==> src/rtl/ram_access_ctrl.sv <==
// Initiator-side burst controller for a byte-wide RAM: sequences address, write strobe and
// read-latency timing per beat, and returns read bytes on a registered valid strobe.
module ram_access_ctrl #(
  parameter int AW     = 1,
  parameter int LW     = 2,
  parameter int RD_LAT = 1
) (
  input  logic          CLK_,
  input  logic          RST_,
  input  logic          REQ_VALID,
  output logic          REQ_READY,
  input  logic          REQ_WR,
  input  logic [AW-1:0] REQ_ADDR,
  input  logic [LW-1:0] REQ_LEN,
  input  logic          WR_VALID,
  output logic          WR_READY,
  input  logic [7:0]    WR_DATA,
  output logic          RD_VALID,
  output logic [7:0]    RD_DATA,
  output logic          BUSY,
  output logic          DONE,
  output logic          RAM_R_W_,
  output logic [AW-1:0] RAM_ADDR_,
  output logic [7:0]    RAM_DATA_IN,
  input  logic [7:0]    RAM_DATA_OUT
);

  typedef enum logic [1:0] {
    ST_IDLE  = 2'd0,
    ST_WRITE = 2'd1,
    ST_READ  = 2'd2,
    ST_DONE  = 2'd3
  } state_t;

  localparam logic [1:0]    LAT_RELOAD = 2'(RD_LAT - 1);
  localparam logic [AW-1:0] ADDR_ONE   = AW'(1);
  localparam logic [LW-1:0] BEAT_ONE   = LW'(1);
  localparam logic [LW-1:0] BEAT_ZERO  = LW'(0);

  state_t        state_r, state_s;
  logic [LW-1:0] beat_r, beat_s;
  logic [1:0]    lat_r, lat_s;
  logic [AW-1:0] addr_r, addr_s;
  logic [7:0]    rd_data_r, rd_data_s;
  logic          rd_valid_r, rd_valid_s;
  logic          req_ready_r, busy_r, done_r, wr_ready_r;

  // Next-state and datapath decisions for the burst sequencer
  always_comb begin
    state_s    = state_r;
    beat_s     = beat_r;
    lat_s      = lat_r;
    addr_s     = addr_r;
    rd_data_s  = rd_data_r;
    rd_valid_s = 1'b0;
    case (state_r)
      ST_IDLE: begin
        if (REQ_VALID) begin
          addr_s  = REQ_ADDR;
          beat_s  = REQ_LEN;
          lat_s   = LAT_RELOAD;
          state_s = REQ_WR ? ST_WRITE : ST_READ;
        end else begin
          state_s = ST_IDLE;
        end
      end
      ST_WRITE: begin
        // A stalled beat keeps address and counter untouched.
        if (WR_VALID) begin
          addr_s = addr_r + ADDR_ONE;
          if (beat_r == BEAT_ZERO) begin
            state_s = ST_DONE;
          end else begin
            beat_s = beat_r - BEAT_ONE;
          end
        end else begin
          state_s = ST_WRITE;
        end
      end
      ST_READ: begin
        if (lat_r == 2'd0) begin
          rd_data_s  = RAM_DATA_OUT;
          rd_valid_s = 1'b1;
          addr_s     = addr_r + ADDR_ONE;
          lat_s      = LAT_RELOAD;
          if (beat_r == BEAT_ZERO) begin
            state_s = ST_DONE;
          end else begin
            beat_s = beat_r - BEAT_ONE;
          end
        end else begin
          lat_s = lat_r - 2'd1;
        end
      end
      ST_DONE: begin
        state_s = ST_IDLE;
      end
      default: begin
        state_s = ST_IDLE;
      end
    endcase
  end

  // State, counters and registered status flags; reset abandons any burst in flight
  always_ff @(posedge CLK_) begin
    if (RST_) begin
      state_r     <= ST_IDLE;
      beat_r      <= BEAT_ZERO;
      lat_r       <= 2'd0;
      addr_r      <= {AW{1'b0}};
      rd_data_r   <= 8'h00;
      rd_valid_r  <= 1'b0;
      req_ready_r <= 1'b1;
      busy_r      <= 1'b0;
      done_r      <= 1'b0;
      wr_ready_r  <= 1'b0;
    end else begin
      state_r     <= state_s;
      beat_r      <= beat_s;
      lat_r       <= lat_s;
      addr_r      <= addr_s;
      rd_data_r   <= rd_data_s;
      rd_valid_r  <= rd_valid_s;
      req_ready_r <= (state_s == ST_IDLE);
      busy_r      <= (state_s != ST_IDLE);
      done_r      <= (state_s == ST_DONE);
      wr_ready_r  <= (state_s == ST_WRITE);
    end
  end

  assign REQ_READY   = req_ready_r;
  assign BUSY        = busy_r;
  assign DONE        = done_r;
  assign WR_READY    = wr_ready_r;
  assign RD_VALID    = rd_valid_r;
  assign RD_DATA     = rd_data_r;
  assign RAM_ADDR_   = addr_r;
  assign RAM_DATA_IN = WR_DATA;
  // The write strobe is gated by reset so the reset edge can never write.
  assign RAM_R_W_    = wr_ready_r & WR_VALID & ~RST_;

endmodule

==> config.mk <==
export PLATFORM = asap7
export DESIGN_NAME = ram_access_ctrl
export DESIGN_NICKNAME = d
export VERILOG_FILES = /design/src/rtl/ram_access_ctrl.sv
export SDC_FILE = /design/constraint.sdc
export NUM_CORES = 1
export LEC_CHECK = 0
export ABC_AREA = 1
export BUFFER_PORTS_ARGS = -buffer_cell BUFx4_ASAP7_75t_R
export CAP_MARGIN = 20
export CORE_ASPECT_RATIO = 0.8
export CORE_MARGIN = 3
export CORE_UTILIZATION = 35
export CORNER = TC
export CTS_CLUSTER_DIAMETER = 30
export DETAILED_ROUTE_END_ITERATION = 10
export PLACE_DENSITY = 0.68
export SYNTH_ARGS = -nofsm -noshare
export SYNTH_HDL_FRONTEND = slang
export SYNTH_SLANG_ARGS = --single-unit
==> constraint.sdc <==
# times in ps, capacitances in fF
create_clock -name CLK_ -period 280 [get_ports CLK_]
set_clock_uncertainty 15 [all_clocks]
set_input_delay 28 -clock CLK_ [delete_from_list [all_inputs] [get_ports CLK_]]
set_output_delay 28 -clock CLK_ [all_outputs]
set_load 0.5 [all_outputs]
* Word-level counts from Yosys, hierarchy flattened *
Index checks and enable logic that the tools add are counted.

storage, ports and cells
  register bits after elaboration = 20
  bits of input ports = 24
  output and inout bits = 23
  logic and storage cells = 55

cells by class
  add/sub/neg operators = 3
  eq/ne operators = 8
  mux-type cells = 19
  bitwise logic cells = 4
  reduce and logical (&&, ||, !) cells = 11

operator list
  cell                   count
  $mux W2                11
  $logic_not A2 Y1       4
  $pmux W2 S4            1
  $eq A2 B2 Y1 const B   3
  $ne A2 B2 Y1 const B   3
  $pmux W2 S3            1
  $eq A2 B1 Y1 const B   2
  $mux W1                4
  $pmux W2 S2            1
  $reduce_and A2 Y1      2
  $reduce_and A4 Y1      1
  $reduce_bool A2 Y1     2
  $sub A2 B1 Y2 const B  2
  $pmux W1 S3            1
  $reduce_bool A3 Y1     1
  $and A1 B1 Y1          2
  $not A1 Y1             2
  $reduce_or A2 Y1       1
  $add A1 B1 Y1 const B  1

* Depth between registers and ports, before layout *
Gate-level depths: netlist of run 1.

  depth after elaboration = 5
  mapped depth = 7
  mapped depth without buffers = 7

* Worst setup path before layout of run 1 *
Ideal clock, no wire load.

  kind = reg-to-reg
  from = reg state_r[1]
  to = reg beat_r[0]
  library setup time = 20.9 ps
  arrival = 199.6 ps
  data required time = 244.1 ps
  setup slack = 44.5 ps
  stages on the path, launching flop included = 7
  buffers on the path = 1
  clock period less this slack = 235.5 ps
  cells stage by stage = DFFHQNx1 > INVx4 > NAND2x2 > NOR2x2 > BUFx6f > OR3x1 > AOI21x1

between the ends
  longest elaborated chain between the ends = 3
  elaborated cells between the ends (all ways) = 9
  classes of those cells = 5 x eq/ne; 1 x mux; 3 x reduce/logical

ends and longest elaborated chain
  element                                                              line  source
  start: declaration                                                   40    state_t state_r, state_s;
  start signal: assignment                                             118   state_r <= state_s;
  $eq A2 B2 Y1 (tied with other cells)                                 56    case (state_r)
  $ne A2 B2 Y1 (no source line) or $reduce_bool A3 Y1 (tied branches)  --
  $reduce_and A4 Y1 (no source line)                                   --
  end signal: assignment                                               119   beat_r <= beat_s;
  end: declaration                                                     41    logic [LW-1:0] beat_r, beat_s;

Several ways; a longest one is shown, not always the timed one.
A chain may end at the register's enable or synchronous reset.

* Final worst setup path of run 1 *
Same ends and word-level chain as after synthesis.

==> results of run 1 <==
## cells in the final DEF (no fill, tap or decap)
master,instances
AND3x1,3
BUFx3,1
OR2x2,1
AND2x2,3
XOR2x2,1
OA21x2,16
NOR2x2,1
AO21x1,4
DFFHQNx1,20
AOI21x1,7
INVx1,22
XNOR2x2,1
BUFx4,30
INVx3,1
OAI21x1,8
NOR2x1,5
OR3x1,3
NAND2x2,1
NAND2x1,14
INVx2,1
BUFx2,13
INVx4,2
## metrics by stage
stage                     cell area [um^2]  std cells  hold slack, ps
final                                 19.2        198            3.40
after global routing                  19.2        198            2.27
after CTS                             19.2        198            3.09
after detailed placement              18.3        185            37.8
after global placement                18.3        185            37.4
after floorplan                       15.0        126            23.8
## worst max path at each step
stage / end / slack, ps
CTS: beat_r[0]$_SDFFE_PP0P_ / 25
global route: beat_r[0]$_SDFFE_PP0P_ / 12
floorplan: beat_r[0]$_SDFFE_PP0P_ / 45
detailed placement: beat_r[0]$_SDFFE_PP0P_ / 26
global placement: BUSY$_SDFF_PP0_ / 30
finish: beat_r[0]$_SDFFE_PP0P_ / 23
## where the power goes
part	switching, mW	internal (mW)
combinational	0.0568	0.0563
clock	0.0243	0.0112
sequential	0.00876	0.107
## synthesized netlist by cell type (all sizes together)
| cell | number | area, um^2 |
|---|---|---|
| AND2 | 3 | 0.262 |
| AND3 | 3 | 0.262 |
| AO21 | 4 | 0.350 |
| AOI21 | 7 | 0.816 |
| BUF | 12 | 1.02 |
| DFFHQN | 20 | 5.83 |
| INV | 26 | 1.27 |
| NAND2 | 15 | 1.37 |
| NOR2 | 6 | 0.583 |
| OA21 | 16 | 1.63 |
| OAI21 | 8 | 0.933 |
| OR2 | 1 | 0.0875 |
| OR3 | 3 | 0.262 |
| XNOR2 | 1 | 0.160 |
| XOR2 | 1 | 0.160 |
## routing by layer
metal	part of all wire	GRT usage	up-vias	wire length [um]
M1	-	-	445	-
M2	0.34	0.0455	534	111
M3	0.43	0.0455	61	141
M4	0.15	0.0242	24	49
M5	0.071	0.0109	2	23
M6	0	0.000373	0	0
M7	0	0	-	0
## worst min-delay path: cells and delay by family
| family | cells | cell delay [ps] |
|---|---|---|
| buffers and inverters | 1 | 22 |
| AO/OA/AOI/OAI | 2 | 20 |
| AND/OR/NAND/NOR | 1 | 11 |
## kinds of logic (layout without fill, tap and decap cells)
| group | count (synthesis) | in the layout |
|---|---|---|
| and+or+nand+nor | 31 | 31 |
| xor gates and xnor gates | 2 | 2 |
| DFF | 20 | 20 |
| AOI/OAI and AO/OA | 35 | 35 |
| buffers and inverters | 38 | 70 |
## flip-flops by register name, summed over array words and instances, names as in the netlist
| register | count |
|---|---|
| BUSY | 1 |
| DONE | 1 |
| RAM_ADDR_ | 1 |
| RD_DATA | 8 |
| RD_VALID | 1 |
| REQ_READY | 1 |
| WR_READY | 1 |
| beat_r | 2 |
| lat_r | 2 |
| state_r | 2 |
## final cells by class
cell class | instances | area (um^2) | share of cell area
Inverter | 26 | 1.27 | 0.0659
Sequential cell | 20 | 5.83 | 0.303
Clock buffer | 3 | 0.219 | 0.0114
Multi-Input combinational cell | 68 | 6.88 | 0.358
Tap cell | 40 | 1.17 | 0.0606
Timing Repair Buffer | 41 | 3.88 | 0.202
==> impl_results.md, run 1 <==
* Hold Path End: lat_r[0]$_SDFFE_PP0P_
* Core Box Area at between 30 and 40 um^2
* Total grt overflow at 0
* Starting density of the core at 0.381
* Synthesis-to-layout area growth at 28.3%
* GRT Overall Usage at 0.0255
* Power density over the cells at around 14000 nW/um^2
* Gpl congestion at ~0.5
* TNS Setup at 0 ps
* Post-synthesis simple-gate area fraction at 0.189
* Syn Inst Count at around 130
* Number of distinct library cells after synthesis at 21
* I/O Buffers at 30
* Pre-CTS setup slack at 25.8 ps
* Worst r2r src: state_r[1]$_SDFF_PP0_
* # DRC at 0
* Final core utilization at 0.489
* Clock Pin Slew Worst Setup and Hold Paths at 32 ps
* Hold Path Origin: REQ_VALID
* Via Count at about 1100
* Die ar. at 158 um^2
* Avg Cell Area, Syn at 0.119 um^2
* CTS max path bufs at 2
* FF-to-FF setup slack at 23 ps
* Top Ports at 47
* # rows at 20
* Crit-path cells: INVx4 -> NAND2x2 -> NOR2x2 -> INVx4 -> AOI21x1 -> NAND2x1 -> AOI21x1
* Setup Crit Path Kind: flip-flop to flip-flop
* Slowest CP cell: DFFHQNx1
* Total CTS buffers at 3
* Vias per cell at approximately 5.4
* Register area share after synthesis at 0.389
* Arr. time, crit path at 275 ps
* Post-synthesis adder-cell area fraction at 0
* CP Launch Type: flip-flop
* Design Power at approximately 0.26 mW
* Total Nets Final at 184
* Syn_nets at 150
* Fillers at 202
* Status: complete, no violations
* Crit share post-route at 0.917
* Hold crit path type: input port to flip-flop
* Buf/Inv on CP at 2
* Setup crit end kind: flip-flop
* Post-route ant nets at 0
* Drt first-iter violations at 21
* CTS resizes at 0
* Number of diodes at 0
* Crit path max fanout at 13
* Critical Path Source: state_r[1]$_SDFF_PP0_
* Largest family of logic cells by synthesized area: compound AO/OA/AOI/OAI gates
* Fmax at 3890 MHz
* DR WL/cell at 1.65 um
* Largest net degree at the start of global routing at 15
* Leak Pwr at between 15 and 20 nW
* Tmin final at 257 ps
* Critical path depth in cells at 7
* Peak VDD IR at 3.41 mV
* CP Data Required Time at between 200 and 300 ps
* Final worst slack at 23.2 ps
* Largest stage delay, worst path at 80 ps
* Root Buffer: BUFx2
* Die X-Extent at 13.3 um
* Compound-Gate Fraction of Synth Area at 0.249
* CTS tree: built
* Top delay family on crit path: flip-flops
* Height of the die at ~12 um
* XOR/XNOR Fraction of Synth Area at 0.0214
* Slew Viols, Final at 0
* Worst-margin pin slew at approximately 100 ps
* Hold Violations, Final at 0
* Slew HR at 0.689
* R2R cell count at 7
* Drt total wl at 326 um
* Worst R2R End: beat_r[0]$_SDFFE_PP0P_
* Worst hold stages at 4
* Post-CTS setup buffers at 0
* Max Cap Viol at 0
* Worst-Skew Late Latency at 45 ps
* RSZ-0062 raised after global routing: no
* Hpwl dp at between 200 and 300 um
* First-pass GRT wire length at 504 um
* First-pass DRT Iterations at 2
* Setup violations, final at 0
* Clock sinks at 20
* Vias in the first global route at 1035
* Share of cells above drive strength 1 at 0.456
* Synth warn at 1
* Post-Syn Area at 15.0 um^2
* CTS Hold Bufs at 10
* Synthesis-stage register bit count at 20
* # H-tree levels at 1
Power figures use the tool's default switching activity.
==> run 2, diff against run 1 <==
--- a/config.mk
+++ b/config.mk
@@ -14,6 +14,7 @@
 export CORNER = TC
 export CTS_CLUSTER_DIAMETER = 30
 export DETAILED_ROUTE_END_ITERATION = 10
+export GPL_TIMING_DRIVEN = 0
 export PLACE_DENSITY = 0.68
 export SYNTH_ARGS = -nofsm -noshare
 export SYNTH_HDL_FRONTEND = slang
==> impl_results.md, run 2 (same netlist as run 1, synthesis figures left out) <==
* Setup Crit Path Kind: flip-flop to flip-flop
* Top Ports at 47
* Arr. time, crit path at 267 ps
* DR WL/cell at 1.71 um
* Number of diodes at 0
* CP Data Required Time at 301 ps
* Core Box Area at 39.4 um^2
* Finished Layout Cells at 216
* Status: complete, no violations
* Vias per cell at 5.14
* Synthesis-to-layout area growth at 39.3%
* Peak VDD IR at 3.39 mV
* Design Power at 0.270 mW
* Crit path max fanout at 10
* # DRC at 0
* Commonest non-fill, non-tap cell in the layout: BUFx4
* Post-route ant nets at 0
* Height of the die at 11.9 um
* GRT Overall Usage at 0.0293
* Hpwl dp at 328 um
* Final worst slack at 33.4 ps
* Fmax at 4050 MHz
* I/O Buffers at 37
* Slew HR at 0.802
* Gpl congestion at between 0.4 and 0.5
* Hold crit path type: input port to flip-flop
* # H-tree levels at 1
* Setup crit end kind: flip-flop
* Die ar. at 158 um^2
* Drt first-iter violations at 11
* Slew Viols, Final at 0
* Starting density of the core at 0.381
* Clock Pin Slew Worst Setup and Hold Paths at roughly 31 ps
* Crit share post-route at 0.881
* Die X-Extent at approximately 13 um
* First-pass GRT wire length at 567 um
* Tmin final at 247 ps
* Drt total wl at roughly 370 um
* Final core utilization at 0.531
* # rows at 20
* CTS tree: built
* Hold Violations, Final at 0
* Largest net degree at the start of global routing at 11
* Max Cap Viol at 0
* Via Count at 1111
* Total CTS buffers at 3
* Max reg flops at 8
* Dpl cells at 203
* First-pass DRT Iterations at 2
* Leak Pwr at about 20 nW
* Power density over the cells at between 10000 and 15000 nW/um^2
* Vias in the first global route at 1154
* Share of cells above drive strength 1 at 0.511
* CTS max path bufs at 2
* Post-CTS setup buffers at 0
* Root Buffer: BUFx2
* Worst-margin pin slew at 63.4 ps
* RSZ-0062 raised after global routing: no
* Total grt overflow at 0
* Clock sinks at 20
* Setup violations, final at 0
* Worst-Skew Late Latency at 45 ps
* CP Launch Type: flip-flop
* Pre-CTS setup slack at 32.3 ps
* TNS Setup at 0 ps
* Total Nets Final at 202
* Most frequent cells in the layout: 37 x BUFx4, 23 x BUFx2, 22 x INVx1
-- run 2: changes by cell type in the layout (fill, tap and decap cells not counted) --
cell / previous run / this run
BUFx2: 13 / 23
BUFx4: 30 / 37
BUFx6f: 0 / 2
BUFx3: 1 / 0
-- run 2: final cells by class --
type	count	area, um^2
buffer	12	1.02
clock buffer	3	0.219
fill	204	18.5
inverter	26	1.27
multi-input combinational	68	6.88
sequential	20	5.83
tap	40	1.17
timing repair buffer	47	4.51
-- run 2: stage by stage --
step,hold WS [ps],instance area [um^2]
final,5.09,20.9
after global routing,5.01,20.9
after floorplan,23.8,15.0
after detailed placement,36.7,19.9
after CTS,4.04,20.9
after global placement,36.7,19.9
-- run 2: repair_timing --
action / CTS / global route
hold endpoints to repair: 12 / 0
hold buffers: 10 / 0
gates resized for setup: 0 / 0
-- run 2: metal layers --
layer | part of all wire | GRT usage | vias to the layer above | wire (um)
M2 | 0.31 | 0.0442 | 536 | 113
M5 | 0.11 | 0.0180 | 0 | 39
M1 | - | - | 481 | -
M4 | 0.18 | 0.0321 | 26 | 67
M7 | 0 | 0 | - | 0
M6 | 0 | 0 | 0 | 0
M3 | 0.40 | 0.0525 | 68 | 148
-- run 2: final timing paths --
path,from,to,slack [ps],cells past startpoint
setup / recovery,state_r[1]$_SDFF_PP0_,beat_r[0]$_SDFFE_PP0P_,33,6
hold / removal,REQ_VALID,lat_r[0]$_SDFFE_PP0P_,5,4
setup reg to reg,state_r[1]$_SDFF_PP0_,beat_r[0]$_SDFFE_PP0P_,33,6
hold reg to reg,lat_r[1]$_SDFFE_PP0P_,lat_r[1]$_SDFFE_PP0P_,54,2
-- run 2: power by group --
part           switching, mW  internal [mW]
logic                 0.0582         0.0625
clock network         0.0235         0.0112
registers            0.00778          0.107
total                 0.0895          0.181
-- run 2: critical path, stage by stage (launching register included) --
cell and delay [ps]:
DFFHQNx1 81, INVx4 20, NAND2x2 24, NOR2x2 23, BUFx6f 26, OR3x1 32
AOI21x1 12
